<file path="config.mk">
export PLATFORM = ihp-sg13g2
export DESIGN_NAME = gpio_int_bank_flat
export DESIGN_NICKNAME = d
export VERILOG_FILES = /design/src/rtl/gpio_int_bank_if.sv /design/src/rtl/gpio_int_bank.sv /design/src/flat_wrapper.sv
export SDC_FILE = /design/constraint.sdc
export NUM_CORES = 1
export LEC_CHECK = 0
export BUFFER_PORTS_ARGS = -buffer_cell sg13g2_buf_2
export CAP_MARGIN = 20
export CORE_ASPECT_RATIO = 1.25
export CORE_MARGIN = 30
export CORE_UTILIZATION = 45
export CTS_CLUSTER_DIAMETER = 200
export DETAILED_ROUTE_END_ITERATION = 10
export SYNTH_ARGS = -nofsm -noshare
export SYNTH_HDL_FRONTEND = slang
export SYNTH_SLANG_ARGS = --single-unit
</file>
<file path="constraint.sdc">
create_clock -name clk -period 1.6 [get_ports clk]
set_clock_uncertainty 0.1 [all_clocks]
set_input_delay 0.16 -clock clk [delete_from_list [all_inputs] [get_ports clk]]
set_output_delay 0.16 -clock clk [all_outputs]
set_load 0.005 [all_outputs]
</file>
<file path="src/rtl/gpio_int_bank_if.sv">
// Split read/write register bus for gpio_int_bank.
// The master drives strobes, addresses and write data; the slave returns read data and acks.
interface gpio_int_bank_if #(
  parameter int ADDR_BITS = 4
);
  logic                 WB_RD_STB_I;
  logic [ADDR_BITS-1:0] WB_RD_ADR_I;
  logic [31:0]          WB_RD_DAT_O;
  logic                 WB_RD_ACK_O;
  logic                 WB_WR_STB_I;
  logic                 WB_WR_WE_I;
  logic [3:0]           WB_WR_SEL_I;
  logic [ADDR_BITS-1:0] WB_WR_ADR_I;
  logic [31:0]          WB_WR_DAT_I;
  logic                 WB_WR_ACK_O;

  modport master (
    output WB_RD_STB_I, WB_RD_ADR_I, WB_WR_STB_I, WB_WR_WE_I,
           WB_WR_SEL_I, WB_WR_ADR_I, WB_WR_DAT_I,
    input  WB_RD_DAT_O, WB_RD_ACK_O, WB_WR_ACK_O
  );

  modport slave (
    input  WB_RD_STB_I, WB_RD_ADR_I, WB_WR_STB_I, WB_WR_WE_I,
           WB_WR_SEL_I, WB_WR_ADR_I, WB_WR_DAT_I,
    output WB_RD_DAT_O, WB_RD_ACK_O, WB_WR_ACK_O
  );
endinterface

</file>
<file path="src/rtl/gpio_int_bank.sv">
// GPIO bank with synchronised, prescaled glitch filtering and per-pin edge/level interrupts.
// Registers are reached through a split read/write bus with single-cycle acks.
module gpio_int_bank #(
  parameter int NUM_GPIOS    = 32,
  parameter int FILTER_DEPTH = 3,
  parameter int ADDR_BITS    = 4
) (
  input  logic                 clk,
  input  logic                 reset_n,
  input  logic                 sync_reset,
  gpio_int_bank_if.slave       wb,
  input  logic [NUM_GPIOS-1:0] gpio_in,
  output logic [NUM_GPIOS-1:0] gpio_out,
  output logic [NUM_GPIOS-1:0] gpio_oe,
  output logic                 int_gen
);

  typedef logic [NUM_GPIOS-1:0] gpio_t;

  localparam logic [ADDR_BITS-1:0] A_IN    = ADDR_BITS'(0);
  localparam logic [ADDR_BITS-1:0] A_OUT   = ADDR_BITS'(1);
  localparam logic [ADDR_BITS-1:0] A_DIR   = ADDR_BITS'(2);
  localparam logic [ADDR_BITS-1:0] A_EN    = ADDR_BITS'(3);
  localparam logic [ADDR_BITS-1:0] A_TYPE  = ADDR_BITS'(4);
  localparam logic [ADDR_BITS-1:0] A_POL   = ADDR_BITS'(5);
  localparam logic [ADDR_BITS-1:0] A_BOTH  = ADDR_BITS'(6);
  localparam logic [ADDR_BITS-1:0] A_PEND  = ADDR_BITS'(7);
  localparam logic [ADDR_BITS-1:0] A_PRESC = ADDR_BITS'(8);

  function automatic logic [31:0] lane_mask(input logic [3:0] sel);
    return {{8{sel[3]}}, {8{sel[2]}}, {8{sel[1]}}, {8{sel[0]}}};
  endfunction

  function automatic logic [31:0] merge_lanes(input logic [31:0] old_v,
                                              input logic [31:0] new_v,
                                              input logic [31:0] mask);
    return (old_v & ~mask) | (new_v & mask);
  endfunction

  gpio_t out_q, out_d, dir_q, dir_d, en_q, en_d;
  gpio_t type_q, type_d, pol_q, pol_d, both_q, both_d, pend_q, pend_d;
  gpio_t sync1_q, sync2_q, filt_q, filt_d, filt_prev_q;
  gpio_t clr_s, rise_s, fall_s, edge_s, lvl_s, set_s;
  logic [NUM_GPIOS-1:0][FILTER_DEPTH-1:0] hist_q, hist_d;
  logic [15:0] presc_q, presc_d, cnt_q, cnt_d;
  logic [31:0] mask_s, rd_mux_s, rd_dat_q, rd_dat_d;
  logic        wr_en_s, presc_wr_s, tick_s;
  logic        rd_ack_q, wr_ack_q, int_q, int_d;

  assign wr_en_s = wb.WB_WR_STB_I & wb.WB_WR_WE_I;
  assign mask_s  = lane_mask(wb.WB_WR_SEL_I);

  // Byte-lane register writes, W1C clear mask and prescale restart request.
  always_comb begin
    out_d      = out_q;
    dir_d      = dir_q;
    en_d       = en_q;
    type_d     = type_q;
    pol_d      = pol_q;
    both_d     = both_q;
    presc_d    = presc_q;
    clr_s      = '0;
    presc_wr_s = 1'b0;
    if (wr_en_s) begin
      case (wb.WB_WR_ADR_I)
        A_OUT:   out_d  = gpio_t'(merge_lanes(32'(out_q),  wb.WB_WR_DAT_I, mask_s));
        A_DIR:   dir_d  = gpio_t'(merge_lanes(32'(dir_q),  wb.WB_WR_DAT_I, mask_s));
        A_EN:    en_d   = gpio_t'(merge_lanes(32'(en_q),   wb.WB_WR_DAT_I, mask_s));
        A_TYPE:  type_d = gpio_t'(merge_lanes(32'(type_q), wb.WB_WR_DAT_I, mask_s));
        A_POL:   pol_d  = gpio_t'(merge_lanes(32'(pol_q),  wb.WB_WR_DAT_I, mask_s));
        A_BOTH:  both_d = gpio_t'(merge_lanes(32'(both_q), wb.WB_WR_DAT_I, mask_s));
        A_PEND:  clr_s  = gpio_t'(wb.WB_WR_DAT_I & mask_s);
        A_PRESC: begin
          presc_d    = 16'(merge_lanes(32'(presc_q), wb.WB_WR_DAT_I, mask_s));
          presc_wr_s = 1'b1;
        end
        default: clr_s = '0;
      endcase
    end else begin
      clr_s = '0;
    end
  end

  // Prescale tick and per-pin history filter; a level is accepted only once the history agrees.
  always_comb begin
    logic [FILTER_DEPTH-1:0] h;
    tick_s = (cnt_q == presc_q);
    if (presc_wr_s || tick_s) begin
      cnt_d = 16'd0;
    end else begin
      cnt_d = cnt_q + 16'd1;
    end
    hist_d = hist_q;
    filt_d = filt_q;
    for (int i = 0; i < NUM_GPIOS; i++) begin
      h = {hist_q[i][FILTER_DEPTH-2:0], sync2_q[i]};
      if (tick_s) begin
        hist_d[i] = h;
        if (&h) begin
          filt_d[i] = 1'b1;
        end else if (~|h) begin
          filt_d[i] = 1'b0;
        end else begin
          filt_d[i] = filt_q[i];
        end
      end else begin
        hist_d[i] = hist_q[i];
      end
    end
  end

  // Interrupt sources; a new set wins over a simultaneous W1C of the same bit.
  always_comb begin
    rise_s = filt_q & ~filt_prev_q;
    fall_s = ~filt_q & filt_prev_q;
    edge_s = (both_q & (rise_s | fall_s)) | (~both_q & ((pol_q & fall_s) | (~pol_q & rise_s)));
    lvl_s  = (pol_q & ~filt_q) | (~pol_q & filt_q);
    set_s  = (type_q & lvl_s) | (~type_q & edge_s);
    pend_d = (pend_q & ~clr_s) | set_s;
    int_d  = |(pend_q & en_q);
  end

  // Read data multiplexer; unmapped space and unimplemented bits read as zero.
  always_comb begin
    case (wb.WB_RD_ADR_I)
      A_IN:    rd_mux_s = 32'(filt_q);
      A_OUT:   rd_mux_s = 32'(out_q);
      A_DIR:   rd_mux_s = 32'(dir_q);
      A_EN:    rd_mux_s = 32'(en_q);
      A_TYPE:  rd_mux_s = 32'(type_q);
      A_POL:   rd_mux_s = 32'(pol_q);
      A_BOTH:  rd_mux_s = 32'(both_q);
      A_PEND:  rd_mux_s = 32'(pend_q);
      A_PRESC: rd_mux_s = {16'd0, presc_q};
      default: rd_mux_s = 32'd0;
    endcase
    if (wb.WB_RD_STB_I) begin
      rd_dat_d = rd_mux_s;
    end else begin
      rd_dat_d = 32'd0;
    end
  end

  // State registers with asynchronous and synchronous clear.
  always_ff @(posedge clk or negedge reset_n) begin
    if (!reset_n) begin
      out_q <= '0; dir_q <= '0; en_q <= '0; type_q <= '0; pol_q <= '0; both_q <= '0;
      pend_q <= '0; presc_q <= 16'd0; cnt_q <= 16'd0;
      sync1_q <= '0; sync2_q <= '0; hist_q <= '0; filt_q <= '0; filt_prev_q <= '0;
      rd_dat_q <= 32'd0; rd_ack_q <= 1'b0; wr_ack_q <= 1'b0; int_q <= 1'b0;
    end else if (sync_reset) begin
      out_q <= '0; dir_q <= '0; en_q <= '0; type_q <= '0; pol_q <= '0; both_q <= '0;
      pend_q <= '0; presc_q <= 16'd0; cnt_q <= 16'd0;
      sync1_q <= '0; sync2_q <= '0; hist_q <= '0; filt_q <= '0; filt_prev_q <= '0;
      rd_dat_q <= 32'd0; rd_ack_q <= 1'b0; wr_ack_q <= 1'b0; int_q <= 1'b0;
    end else begin
      out_q <= out_d; dir_q <= dir_d; en_q <= en_d; type_q <= type_d; pol_q <= pol_d; both_q <= both_d;
      pend_q <= pend_d; presc_q <= presc_d; cnt_q <= cnt_d;
      sync1_q <= gpio_in; sync2_q <= sync1_q; hist_q <= hist_d; filt_q <= filt_d; filt_prev_q <= filt_q;
      rd_dat_q <= rd_dat_d; rd_ack_q <= wb.WB_RD_STB_I; wr_ack_q <= wr_en_s; int_q <= int_d;
    end
  end

  assign gpio_out       = out_q;
  assign gpio_oe        = dir_q;
  assign int_gen        = int_q;
  assign wb.WB_RD_DAT_O = rd_dat_q;
  assign wb.WB_RD_ACK_O = rd_ack_q;
  assign wb.WB_WR_ACK_O = wr_ack_q;

endmodule
</file>
<file path="src/flat_wrapper.sv">
// flat-port wrapper written by rule: the top's interface ports become plain ports
module gpio_int_bank_flat 
#(
  parameter int NUM_GPIOS    = 32,
  parameter int FILTER_DEPTH = 3,
  parameter int ADDR_BITS    = 4
)
  (clk, reset_n, sync_reset, gpio_in, gpio_out, gpio_oe, int_gen, wb_WB_RD_STB_I, wb_WB_RD_ADR_I, wb_WB_WR_STB_I, wb_WB_WR_WE_I, wb_WB_WR_SEL_I, wb_WB_WR_ADR_I, wb_WB_WR_DAT_I, wb_WB_RD_DAT_O, wb_WB_RD_ACK_O, wb_WB_WR_ACK_O);
  gpio_int_bank_if #(.ADDR_BITS(ADDR_BITS)) wb_i ();
  input  logic clk;
  input  logic reset_n;
  input  logic sync_reset;
  input  logic [NUM_GPIOS-1:0] gpio_in;
  output logic [NUM_GPIOS-1:0] gpio_out;
  output logic [NUM_GPIOS-1:0] gpio_oe;
  output logic int_gen;
  input wire logic [$bits(wb_i.WB_RD_STB_I)-1:0] wb_WB_RD_STB_I;
  input wire logic [$bits(wb_i.WB_RD_ADR_I)-1:0] wb_WB_RD_ADR_I;
  input wire logic [$bits(wb_i.WB_WR_STB_I)-1:0] wb_WB_WR_STB_I;
  input wire logic [$bits(wb_i.WB_WR_WE_I)-1:0] wb_WB_WR_WE_I;
  input wire logic [$bits(wb_i.WB_WR_SEL_I)-1:0] wb_WB_WR_SEL_I;
  input wire logic [$bits(wb_i.WB_WR_ADR_I)-1:0] wb_WB_WR_ADR_I;
  input wire logic [$bits(wb_i.WB_WR_DAT_I)-1:0] wb_WB_WR_DAT_I;
  output wire logic [$bits(wb_i.WB_RD_DAT_O)-1:0] wb_WB_RD_DAT_O;
  output wire logic [$bits(wb_i.WB_RD_ACK_O)-1:0] wb_WB_RD_ACK_O;
  output wire logic [$bits(wb_i.WB_WR_ACK_O)-1:0] wb_WB_WR_ACK_O;
  assign wb_i.WB_RD_STB_I = wb_WB_RD_STB_I;
  assign wb_i.WB_RD_ADR_I = wb_WB_RD_ADR_I;
  assign wb_i.WB_WR_STB_I = wb_WB_WR_STB_I;
  assign wb_i.WB_WR_WE_I = wb_WB_WR_WE_I;
  assign wb_i.WB_WR_SEL_I = wb_WB_WR_SEL_I;
  assign wb_i.WB_WR_ADR_I = wb_WB_WR_ADR_I;
  assign wb_i.WB_WR_DAT_I = wb_WB_WR_DAT_I;
  assign wb_WB_RD_DAT_O = wb_i.WB_RD_DAT_O;
  assign wb_WB_RD_ACK_O = wb_i.WB_RD_ACK_O;
  assign wb_WB_WR_ACK_O = wb_i.WB_WR_ACK_O;
  gpio_int_bank #(.NUM_GPIOS(NUM_GPIOS), .FILTER_DEPTH(FILTER_DEPTH), .ADDR_BITS(ADDR_BITS)) u_core (.clk(clk), .reset_n(reset_n), .sync_reset(sync_reset), .wb(wb_i), .gpio_in(gpio_in), .gpio_out(gpio_out), .gpio_oe(gpio_oe), .int_gen(int_gen));
endmodule
</file>
-- After elaboration in Yosys (flattened, before gate mapping)
Index checks and enable logic that the tools add are counted.
- add/subtract/negate cells: 1
- multiply operators: 0
- divide/modulo/power cells: 0
- magnitude comparators: 0
- equality and inequality tests: 49
- shift operators: 0
- mux-type cells: 167
- bitwise operators: 41
- reduce and logical (&&, ||, !) cells: 115
- operator list (operator ; number):
    $mux 32 ; 27
    $and 32x32->32 ; 19
    $or 32x32->32 ; 12
    $pmux 32 s9 ; 1
    $not 32->32 ; 7
    $mux 1 ; 101
    $ne 3x2->1 const B ; 32
    $reduce_and 3->1 ; 32
    $reduce_or 3->1 ; 32
    $mux 95 ; 1
    $mux 3 ; 31
    $mux 16 ; 5
    $reduce_and 2->1 ; 39
    $eq 4x3->1 const B ; 8
    $reduce_or 32->1 ; 1
    $reduce_bool 2->1 ; 9
    $add 16x1->16 const B ; 1
    $and 16x16->16 ; 1
    $eq 16x16->1 ; 1
    $eq 4x2->1 const B ; 4
    $or 16x16->16 ; 1
    $eq 4x1->1 const B ; 2
    $eq 4x4->1 const B ; 2
    $logic_not 4->1 ; 1
    other kinds (3) ; 3
- bits in registers: 483
- bits in latches: 0
- memory bits (writable): 0
- bits in read-only memories: 0
- logic and storage cells: 453
- memories kept: 0

-- Logic depth before layout (Yosys ltp)
Gate-level depths: netlist of the first run.
- depth after elaboration: 10
- mapped depth: 9

-- Worst setup path after synthesis of the first run
OpenSTA, ideal clock, no wires.
- path type: register to register
- start point: register u_core.cnt_q[4]
- end point: register u_core.filt_q[11]
- library setup time: 138 ps
- arrival time: 1115 ps
- data required time: 1362 ps
- slack: 247 ps
- stages on the path, launching flop included: 10
- buffers on the path: 4
- period minus slack after synthesis: 1353 ps
- cell sequence: dfrbpq_1 -> buf_8 -> xnor2_1 -> nand4_1 -> nor4_2 -> buf_8 -> buf_16 -> buf_16 -> nand3_1 -> a221oi_1
- word-level cells in the longest chain between the ends: 3
- ends and longest elaborated chain (item ; line ; source):
    start: declaration ; gpio_int_bank.sv:45 ; logic [15:0] presc_q, presc_d, cnt_q, cnt_d;
    start signal: assignment ; gpio_int_bank.sv:158 ; pend_q <= pend_d; presc_q <= presc_d; cnt_q <= cnt_d;
    $eq 16x16->1 ; gpio_int_bank.sv:87 ; tick_s = (cnt_q == presc_q);
    $reduce_bool 2->1 (no line) ; -- ;
    $reduce_and 2->1 (no line) ; -- ;
    end signal: assignment ; gpio_int_bank.sv:159 ; sync1_q <= gpio_in; sync2_q <= sync1_q; hist_q <= hist_d; filt_q <= filt_d; filt_prev_q <= filt_q;
    end: declaration ; gpio_int_bank.sv:42 ; gpio_t sync1_q, sync2_q, filt_q, filt_d, filt_prev_q;
No other way between the ends.
A chain may end at the register's enable or synchronous reset.

-- Worst setup path in the final report of the first run
- start point: register u_core.presc_q[8]
- end point: register u_core.filt_q[29]
- word-level cells in the longest chain between the ends: 3
- ends and longest elaborated chain (item ; line):
    start: declaration ; gpio_int_bank.sv:45
    start signal: assignment ; gpio_int_bank.sv:158
    $eq 16x16->1 ; gpio_int_bank.sv:87
    $reduce_bool 2->1 (no line) ; --
    $reduce_and 2->1 (no line) ; --
No other way between the ends.

==> metrics.md, run 1 <==
| Metric | Value |
|---|---|
| Tmin final | 1670 ps |
| Clock Path Buffers | 3 |
| Most common cell after layout, fill and taps aside | dfrbpq_1 |
| Max-slew headroom | 0.866 |
| Starting Density | 0.455 |
| Final Cycle Share | 1.04 |
| Fin area | 49,700 um^2 |
| Highest routed layer | Metal5 |
| Largest family of logic cells by synthesized area | simple AND/OR/NAND/NOR gates |
| Failing checks | max-fanout violations, negative setup slack |
| First-pass DRT Iterations | 4 |
| Die Y | about 400 um |
| TAP cells | 0 |
| Compound-cell area share of the yosys netlist | 0.139 |
| Gr ovfl total | 0 |
| Syn nets | 2,512 |
| Routed WL | just under 100,000 um |
| Max Clock Freq | between 0.5 and 0.6 GHz |
| CTS sink count | 483 |
| Antenna Cells | 0 |
| Hold_ws | ~64 ps |
| Port Buffers | between 150 and 200 |
| Clock-pin slew of the registers on the worst-case setup and hold paths | 20 ps |
| Simple-Gate Fraction of Synth Area | 0.191 |
| CTS H-tree lvls | 4 |
| Sequential share of the synthesized area | 0.570 |
| Hold crit path type | input port to asynchronous set/reset pin |
| Metal4 WL | 5020 um |
| Largest net degree at the start of global routing | 17 |
| XOR/XNOR share of the synthesized area | 0.0304 |
| Endpoints failing setup | 44 |
| Crit-path cells | xnor2_1 -> nand4_1 -> nor4_2 -> buf_8 -> buf_16 -> buf_16 -> buf_8 -> nand4_1 -> a221oi_1 |
| Worst EP required | approximately 1700 ps |
| First-pass GRT wire length | about 150,000 um |
| Multi-input combinational cell area | about 15,000 um^2 |
| Fillcell total | approximately 4,800 |
| Commonest register cell after synthesis | dfrbpq_1 |
| #FFs+latches synth | 483 |
| Cell accounting for the most synthesized area | dfrbpq_1 |
| Max-fanout violation count | 1 |
| Worst setup SP type | flip-flop |
| GP Congestion | around 0.54 |
| Crit path kind | flip-flop to flip-flop |
| MaxCap Viol Count | 0 |
| Share of cells above drive strength 1 | 0.152 |
| Post-synth top area share | 0.570 |
| Final hold vios | 0 |
| Nets | 2,967 |
| Post-synthesis cell type count | 29 |
| Crit-path max FO | 6 |
| Detail Route Antenna Nets | 0 |
| Layout area overhead | 19.7% |
| Metal3 Routed Length | approximately 47,000 um |
| CTS tree | built |
| Most frequent cells in the layout | dfrbpq_1, nand2_1, a21oi_1 |
| Number of global-route vias before repair | approximately 19,000 |
| Antenna violations before repair | 0 |
| Core ar. | 91,200 um^2 |
| Max stage delay on crit path | between 200 and 300 ps |
| Post-synthesis mux area share | 0 |
| Final worst slack | -68.3 ps |
| Row Count | between 80 and 90 |
| Pwr/cell area | around 590 nW/um^2 |
| Slowest stage cell, crit path | nor4_2 |
| Leakage | between 2000 and 3000 nW |
| Initial DRC count | between 1,000 and 1,500 |
| Reg area | 23,700 um^2 |
| Vias | approximately 19,000 |
| Vias per cell | approximately 6.7 |
| DP Area | 44,000 um^2 |
| Routed wire per std cell | 34.4 um |
| Max Slew Vio Count | 0 |
| Ports | ~180 |
| Num CTS Buffers | 78 |
| Total track usage | 0.0954 |
| Syn Area/Cell | 17.1 um^2 |
| Final HPWL DP | ~77,000 um |
| Die area | roughly 130,000 um^2 |
| Worst Tran Pin Value | about 340 ps |
| Die Wd | 332 um |
| CTS root buf | buf_16 |
| Largest cells by area after synthesis | dfrbpq_1, nand2_1, a21oi_1 |
| Unrepaired setup endpoints after global routing | yes |
| WP data arrival | roughly 1700 ps |
| Yosys warns | 1 |
| Post-Synthesis Cells | 2,430 |
| Worst-skew pair later-pin latency | 320 ps |
| Max IR drop VDD | 0.0128 V |
| Endpoint class of the critical path | flip-flop |
| Area of the mapped netlist | about 42,000 um^2 |
| Metal2 WL | roughly 47,000 um |
| DRC Markers | 0 |
| Status | finished with violations |
[path summary, 6_finish.rpt]
path	cells past startpoint	slack, ps	to	startpoint
worst max register to register	9	-70	u_core.filt_q[29]$_DFFE_PN0P_	u_core.presc_q[8]$_DFFE_PN0P_
max in group asynchronous	5	720	u_core.sync2_q[24]$_DFF_PN0_	reset_n
worst max-delay path	9	-70	u_core.filt_q[29]$_DFFE_PN0P_	u_core.presc_q[8]$_DFFE_PN0P_
min in group clk	3	70	u_core.wb.WB_RD_DAT_O[13]$_DFF_PN0_	wb_WB_RD_STB_I
worst min-delay path	1	60	u_core.sync1_q[16]$_DFF_PN0_	reset_n
worst min register to register	1	150	u_core.sync2_q[15]$_DFF_PN0_	u_core.sync1_q[15]$_DFF_PN0_
[critical path, delay by kind of cell, from the launching register on]
| family | cells | cell delay (ps) |
|---|---|---|
| buf+inv | 4 | 380 |
| xor+xnor | 1 | 110 |
| compound gates | 1 | 170 |
| simple gates | 3 | 530 |
| flops | 1 | 220 |
[synth_stat cells (16+ instances only)]
master    instances
buf_4            29
a21oi_1         320
nand2_1         467
xnor2_1          45
a22oi_1         152
dfrbpq_1        483
nor2_1           53
and2_1           49
xor2_1           42
nand4_1          41
nor2b_1          86
buf_2            75
buf_1           129
nand3_1          22
nor3_1           17
o21ai_1          83
inv_1            73
nand2b_1        180
and4_1           16
a221oi_1         32
[stage by stage]
stage,utilization,TNS (ps),total power [mW],setup WS (ps),cells
after floorplan,-,0,17.3,247,2430
after global placement,0.482,-504,17.8,-46.3,2718
after detailed placement,0.483,-3700,17.8,-191,2721
after CTS,0.539,-880,29.0,-58.3,2875
after global routing,0.545,-7030,29.7,-156,2887
final,0.545,-994,29.1,-68.3,2887
[power by group]
part,internal [mW],total [mW],switching (mW)
logic,0.698,1.42,0.721
registers,16.5,16.6,0.0657
clock network,7.44,11.1,3.64
[area by class of cell]
cell class | instances | area share
clock buffers | 82 | 0.0748
flip-flops and latches | 483 | 0.476
inverters | 73 | 0.00799
multi-input cells | 1623 | 0.304
repair buffers | 626 | 0.137
[kinds of logic after synthesis]
kind of cell / after synthesis
AOI/OAI and AO/OA: 587
xor gates and xnor gates: 87
buffers and inverters: 324
DFF: 483
and+or+nand+nor: 949
[state kept, by name, indices dropped and copies added (netlist names), 32 cells and up]
signal and count:
u_core.both_q 32, u_core.sync2_q 32, u_core.filt_prev_q 32, u_core.hist_q 64
u_core.sync1_q 32, u_core.gpio_oe 32, u_core.filt_q 32, u_core.gpio_out 32
u_core.en_q 32, u_core.pend_q 32, u_core.type_q 32, u_core.pol_q 32
u_core.wb.WB_RD_DAT_O 32
[per-layer routing]
| metal | GRT usage | vias up |
|---|---|---|
| Metal1 | - | 9455 |
| Metal2 | 0.224 | 9147 |
| Metal3 | 0.161 | 702 |
| Metal4 | 0.00296 | 15 |
| Metal5 | 0.000178 | - |
[what timing repair did]
item,4_1_cts,5_1_grt
pin swaps,35,31
hold buffers,67,0
endpoints found under the hold margin,229,0
setup buffers,5,12
setup endpoints to repair,73,112
resized for setup,47,56
(Power assumes the default switching activity.)
==> run 2: changes to the inputs <==
- CELL_PAD_IN_SITES_DETAIL_PLACEMENT: default -> 1
- CELL_PAD_IN_SITES_GLOBAL_PLACEMENT: default -> 1
- PLACE_DENSITY_LB_ADDON: default -> 0.1
==> run 2 against run 1 <==
Against the previous run:
- the run still ends with max-fanout violations, negative setup slack unresolved
- register-to-register slack worse by 60 ps
- setup slack worse by 63 ps
- sequential power hardly changed
- global-route usage is 0.91 points higher
- first-iteration DRC count is 37% lower
- routed wire length is 9.6% higher
- sequential share of layout area is 0.17 points lower
- clock power hardly changed
- clock-buffer cell count stayed put
- sequential cell count stayed put
- combinational power is 5% higher
- final area is 0.32% higher
- largest cell class unchanged
- largest power group unchanged
- highest routed layer unchanged
==> metrics.md, run 2 (synthesized netlist as in run 1, its figures left out) <==
| Metric | Value |
|---|---|
| Status | finished with violations |
| Failing checks | max-fanout violations, negative setup slack |
| Die area | 133,000 um^2 (unchanged) |
| Hold crit path type | input port to flip-flop |
| CTS sink count | 483 (unchanged) |
| First-pass DRT Iterations | 4 (unchanged) |
| Gr ovfl total | 0 (unchanged) |
| Fillcell total | 5,767 (+19%) |
| Clock Path Buffers | 3 (unchanged) |
| Fin area | 49,900 um^2 (+0.32%) |
| Row Count | 89 (unchanged) |
| Sw power | 4.56 mW (+3.0%) |
| Number of flip-flops in the largest register | 64 (unchanged) |
| Ports | 181 (unchanged) |
| Num CTS Buffers | 78 (unchanged) |
| TAP cells | 0 (unchanged) |
| Worst Tran Pin Value | 300 ps (-36.4 ps) |
| Final worst slack | -132 ps (-63.4 ps) |
| Util after Layout | 0.547 (+0.00177) |
| GP Congestion | 0.541 (-0.40%) |
| Routed WL | 109,000 um (+9.6%) |
| Pwr/cell area | 587 nW/um^2 (+0.26%) |
| Final Cycle Share | 1.08 (+0.0396) |
| Post-Place Setup Slack | -223 ps (-31.6 ps) |
| Clock-pin slew of the registers on the worst-case setup and hold paths | 30 ps (about the same) |
| Vias | 19,093 (-1.2%) |
| Starting Density | 0.455 (unchanged) |
| Vias per cell | 6.60 (-1.4%) |
| Most common cell on crit path | buf_8 |
| Most frequent cells in the layout | dfrbpq_1, nand2_1, a21oi_1 |
| Worst EP required | 1680 ps (about the same) |
| Die Y | 400 um (unchanged) |
| MaxCap Viol Count | 0 (unchanged) |
| Worst-skew pair later-pin latency | 330 ps (about the same) |
| Switching Fraction | 0.156 (+0.00364) |
| Core ar. | 91,200 um^2 (unchanged) |
| Crit-path cells | xnor2_1 -> nand4_1 -> nor4_2 -> buf_8 -> buf_16 -> buf_2 -> buf_8 -> buf_8 -> nand4_1 -> a221oi_1 |
| Max IR drop VDD | 0.00964 V (-24%) |
| Finished Layout Cells | 2,894 (+0.24%) |
| Sequential power share | 0.567 (-0.003) |
| Slowest stage cell, crit path | nor4_2 |
| Max Clock Freq | 0.577 GHz (-3.7%) |
| Routed wire per std cell | 37.6 um (+9.4%) |
| Crit-path max FO | 8 (+2) |
| Total track usage | 0.104 (+0.00909) |
| Antenna Cells | 0 (unchanged) |
| First-pass GRT wire length | 159,000 um (+8.5%) |
| Nets | 2,974 (+0.24%) |
| Multi-input combinational cell area | 15,100 um^2 (-0.19%) |
| Detail Route Antenna Nets | 0 (unchanged) |
| CTS tree | built |
| Tmin final | 1730 ps (+63.4 ps) |
| Leakage | 2660 nW (-9.5%) |
| Reg area | 23,700 um^2 (about the same) |
| Clock Power Share | 0.382 (about the same) |
| Port Buffers | 180 (unchanged) |
| Max-slew headroom | 0.881 (+0.0145) |
| Max Slew Vio Count | 0 (unchanged) |
| Placed cells | 2,732 (+0.40%) |
| Final HPWL DP | 83,700 um (+9.0%) |
| Endpoint class of the critical path | flip-flop |
| Power share of the combinational group | 0.051 (+0.002) |
| Layout area overhead | 20.1% |
| Max stage delay on crit path | 260 ps (-20 ps) |
| Max-fanout violation count | 1 (unchanged) |
| Largest net degree at the start of global routing | 17 (unchanged) |
| CTS root buf | buf_16 |
| Final hold vios | 0 (unchanged) |
| Share of cells above drive strength 1 | 0.153 (+0.000669) |
| Antenna violations before repair | 0 (unchanged) |
| CTS H-tree lvls | 4 (unchanged) |
| Most flops, register | u_core.hist_q |
| Number of global-route vias before repair | 19,827 (+3.2%) |
| Crit path kind | flip-flop to flip-flop |
| Internal power | 24.7 mW (+0.16%) |
| Worst setup SP type | flip-flop |
| WP data arrival | 1810 ps (+70 ps) |
| Die Wd | 332 um (unchanged) |
| Initial DRC count | 912 (-37%) |
| Most common cell after layout, fill and taps aside | dfrbpq_1 |
| Endpoints failing setup | 64 (+45%) |
| DP Area | 44,100 um^2 (+0.18%) |
| DRC Markers | 0 (unchanged) |
| Unrepaired setup endpoints after global routing | yes |
run 2: changes by cell type in the layout (fill, tap and decap cells not counted), moves of 2 or more:
cell           change
buf_16             +3
dfrbpq_2           -3
a21oi_1            +5
a21oi_2            -5
nand2_2            -2
buf_4              -4
dlygate4sd3_1      -2
and2_1             -3
nand2_1            +2
buf_8              +4
and2_2             +3
buf_2              +7
dfrbpq_1           +3
run 2: path summary, 6_finish.rpt:
path | start | end | slack, ps | depth (start not counted)
setup / recovery | u_core.cnt_q[9]$_DFF_PN0_ | u_core.filt_q[23]$_DFFE_PN0P_ | -130 | 10
hold reg to reg | u_core.sync1_q[1]$_DFF_PN0_ | u_core.sync2_q[1]$_DFF_PN0_ | 150 | 1
min in group asynchronous | reset_n | u_core.both_q[10]$_DFFE_PN0P_ | 160 | 2
setup reg to reg | u_core.cnt_q[9]$_DFF_PN0_ | u_core.filt_q[23]$_DFFE_PN0P_ | -130 | 10
hold / removal | wb_WB_WR_DAT_I[15] | u_core.en_q[15]$_DFFE_PN0P_ | 50 | 3
max in group asynchronous | reset_n | u_core.filt_q[23]$_DFFE_PN0P_ | 720 | 4
run 2: layout make-up:
| cell class | count | share of cell area |
|---|---|---|
| Timing Repair Buffer | 633 | 0.141 |
| Sequential cell | 483 | 0.475 |
| Multi-Input combinational cell | 1623 | 0.302 |
| Clock buffer | 82 | 0.0746 |
| Inverter | 73 | 0.00797 |
run 2: through the flow:
| stage | setup TNS [ps] | hold slack [ps] | total power, mW |
|---|---|---|---|
| floorplan | 0 | 146 | 17.3 |
| global placement | -4560 | 149 | 17.8 |
| detailed placement | -6580 | 150 | 17.8 |
| CTS | -9180 | 13.3 | 29.2 |
| global route | -16920 | 10.4 | 29.8 |
| finish | -3720 | 49.4 | 29.3 |
run 2: power by group through the flow:
stage / sequential [mW] / clock, mW / combinational (mW)
finish: 16.6 / 11.2 / 1.49
global route: 16.6 / 11.6 / 1.60
CTS: 16.6 / 11.2 / 1.36
detailed placement: 16.7 / 0 / 1.11
global placement: 16.7 / 0 / 1.08
floorplan: 16.7 / 0 / 0.576
run 2: critical path: cells and delay by family (launching register included):
kind | cells | cell delay [ps]
xor gates and xnor gates | 1 | 120
DFF | 1 | 210
buffers and inverters | 5 | 460
AOI/OAI and AO/OA | 1 | 160
and+or+nand+nor | 3 | 540
run 2: layer usage:
metal | vias to the layer above | wire length (um) | global-route usage
Metal4 | 2 | 2910 | 0.00149
Metal5 | - | 90 | 0.000331
Metal2 | 9181 | 54600 | 0.248
Metal1 | 9488 | - | -
Metal3 | 422 | 51300 | 0.176
run 2: repair_timing:
item	4_1_cts	5_1_grt
gates resized for setup	63	52
pin swaps	49	30
endpoints found under the hold margin	191	0
setup buffers	3	14
hold buffers	65	0
endpoints found under the setup margin	97	150
==> run 3: changes to the inputs <==
- CORE_UTILIZATION: 45 -> 44
- clock period: 1.6 -> 1.5 ns (I/O delays scaled with it)
==> run 3 against run 2 <==
Against the previous run:
- the run still ends with max-fanout violations, negative setup slack unresolved
- global-route usage barely moved
- clock-buffer cell count did not move
- final area rose by 0.39%
- highest routed layer unchanged
- fmax rose by 5.9%
- die area rose by 1.9%
- combinational power barely moved
==> metrics.md, run 3 (synthesized netlist as in run 1, its figures left out) <==
| Metric | Value |
|---|---|
| Status | finished with violations |
| Failing checks | max-fanout violations, negative setup slack |
| Max-fanout violation count | 1 (unchanged) |
| Total track usage | 0.104 (-0.000311) |
| Tmin final | 1630 ps (-97.1 ps) |
| DRC Markers | 0 (unchanged) |
| Unrepaired setup endpoints after global routing | yes |
| Worst EP required | 1580 ps (-100 ps) |
| Layout area overhead | 20.5% |
| Clock Path Buffers | 3 (unchanged) |
| WP data arrival | 1720 ps (-90 ps) |
| Row Count | 90 (+1.1%) |
| Most flops, register | u_core.hist_q |
| CTS H-tree lvls | 4 (unchanged) |
| MaxCap Viol Count | 0 (unchanged) |
| Number of global-route vias before repair | 20,233 (+2.0%) |
| Metal3 Routed Length | 51,900 um (+1.3%) |
| Finished Layout Cells | 2,928 (+1.2%) |
| Clock-pin slew of the registers on the worst-case setup and hold paths | 20 ps (about the same) |
| Crit-path max FO | 7 (-1) |
| Crit path max-delay family | simple AND/OR/NAND/NOR gates |
| Gr ovfl total | 0 (unchanged) |
| CTS tree | built |
| Metal4 WL | 3100 um (+6.5%) |
| Final hold vios | 0 (unchanged) |
| Die area | 135,000 um^2 (+1.9%) |
| Antenna violations before repair | 0 (unchanged) |
| Starting Density | 0.445 (-0.0106) |
| Fin area | 50,100 um^2 (+0.39%) |
| Pwr/cell area | 622 nW/um^2 (+6.0%) |
| Final HPWL DP | 85,500 um (+2.1%) |
| Metal2 WL | 54,800 um (+0.42%) |
| GP Congestion | 0.556 (+2.8%) |
| Placed cells | 2,774 (+1.5%) |
| Ports | 181 (unchanged) |
| Max IR drop VDD | 0.0930 V (+860%) |
| First-pass GRT wire length | 160,000 um (+0.67%) |
| Detail Route Antenna Nets | 0 (unchanged) |
| Max-slew headroom | 0.859 (-0.0211) |
| Share of cells above drive strength 1 | 0.162 (+0.00916) |
| Crit path kind | flip-flop to flip-flop |
| Die Y | 404 um (+0.96%) |
| Crit-path cells | xnor2_1 -> nand4_1 -> nor4_2 -> buf_8 -> buf_4 -> buf_1 -> nand3_1 -> a221oi_1 |
| Util after Layout | 0.536 (-0.0106) |
| CTS root buf | buf_16 |
| Setup TNS | -5160 ps (-1440 ps) |
| TAP cells | 0 (unchanged) |
| Final worst slack | -134 ps (-2.85 ps) |
| Leakage | 2800 nW (+5.0%) |
| Worst setup SP type | flip-flop |
| Worst-skew pair later-pin latency | 330 ps (about the same) |
| Port Buffers | 180 (unchanged) |
| Routed WL | 110,000 um (+1.0%) |
| Final Cycle Share | 1.09 (+0.00739) |
| Die Wd | 335 um (+0.93%) |
| Vias per cell | 6.55 (-0.70%) |
| Most common cell after layout, fill and taps aside | dfrbpq_1 |
| Endpoint class of the critical path | flip-flop |
| Initial DRC count | 1,144 (+25%) |
| Endpoints failing setup | 94 (+47%) |
| Worst Tran Pin Value | 353 ps (+53.0 ps) |
| Number of flip-flops in the largest register | 64 (unchanged) |
| Nets | 3,008 (+1.1%) |
| Max Slew Vio Count | 0 (unchanged) |
| Hold crit path type | input port to flip-flop |
| Antenna Cells | 0 (unchanged) |
| Most frequent cells in the layout | dfrbpq_1, nand2_1, a21oi_1 |
| First-pass DRT Iterations | 5 (+1) |
| DP Area | 44,800 um^2 (+1.6%) |
| Largest net degree at the start of global routing | 17 (unchanged) |
| Core ar. | 93,400 um^2 (+2.4%) |
| Vias | 19,182 (+0.47%) |
| Num CTS Buffers | 78 (unchanged) |
| WP buf/inv | 3 (-2) |
| Max Clock Freq | 0.612 GHz (+5.9%) |
| CTS sink count | 483 (unchanged) |
| Slowest stage cell, crit path | nor4_2 |
| Routed wire per std cell | 37.6 um (-0.17%) |
| Max stage delay on crit path | 250 ps (about the same) |
-- run 3: worst paths after layout --
kind / startpoint / endpoint / slack [ps] / cells past startpoint
setup / recovery: u_core.presc_q[3]$_DFFE_PN0P_ / u_core.filt_q[3]$_DFFE_PN0P_ / -130 / 8
hold / removal: wb_WB_WR_SEL_I[2] / u_core.en_q[19]$_DFFE_PN0P_ / 70 / 4
setup reg to reg: u_core.presc_q[3]$_DFFE_PN0P_ / u_core.filt_q[3]$_DFFE_PN0P_ / -130 / 8
hold reg to reg: u_core.sync1_q[19]$_DFF_PN0_ / u_core.sync2_q[19]$_DFF_PN0_ / 150 / 1
max in group asynchronous: reset_n / u_core.pol_q[19]$_DFFE_PN0P_ / 670 / 4
min in group asynchronous: reset_n / u_core.sync1_q[24]$_DFF_PN0_ / 160 / 2
-- run 3: layout make-up --
type | count | area, um^2
Multi-Input combinational cell | 1623 | 15100
Timing Repair Buffer | 667 | 7220
Clock buffer | 82 | 3720
Fill cell | 5909 | 43300
Sequential cell | 483 | 23700
Inverter | 73 | 397
-- run 3: repair_timing --
action,4_1_cts,5_1_grt
pin swaps,35,17
endpoints found under the setup margin,109,112
resized for setup,38,31
endpoints found under the hold margin,231,0
setup buffers,3,5
hold buffers,65,0
-- run 3: report_power, final --
part           switching, mW  internal [mW]
Clock                   3.99           7.94
Combinational          0.785          0.717
Sequential            0.0702           17.6
Total                   4.85           26.3
-- run 3: metal layers --
metal,GRT usage,share of wire
Metal5,0,0.00093
Metal4,0.00222,0.028
Metal3,0.178,0.47
Metal2,0.242,0.50
-- run 3: worst register-to-register path: stages (launching register included) --
cell      delay (ps)
dfrbpq_1         200
xnor2_1          130
nand4_1          170
nor4_2           250
buf_8            170
buf_4            130
buf_1            100
nand3_1           90
a221oi_1         150
-- run 3: metrics by stage --
step	hold slack (ps)	power (mW)	worst slack, ps
after floorplan	140	18.4	147
after global placement	147	19.1	-100
after detailed placement	149	19.1	-149
after CTS	29.0	31.1	-147
after global routing	49.8	31.8	-257
final	70.2	31.1	-134
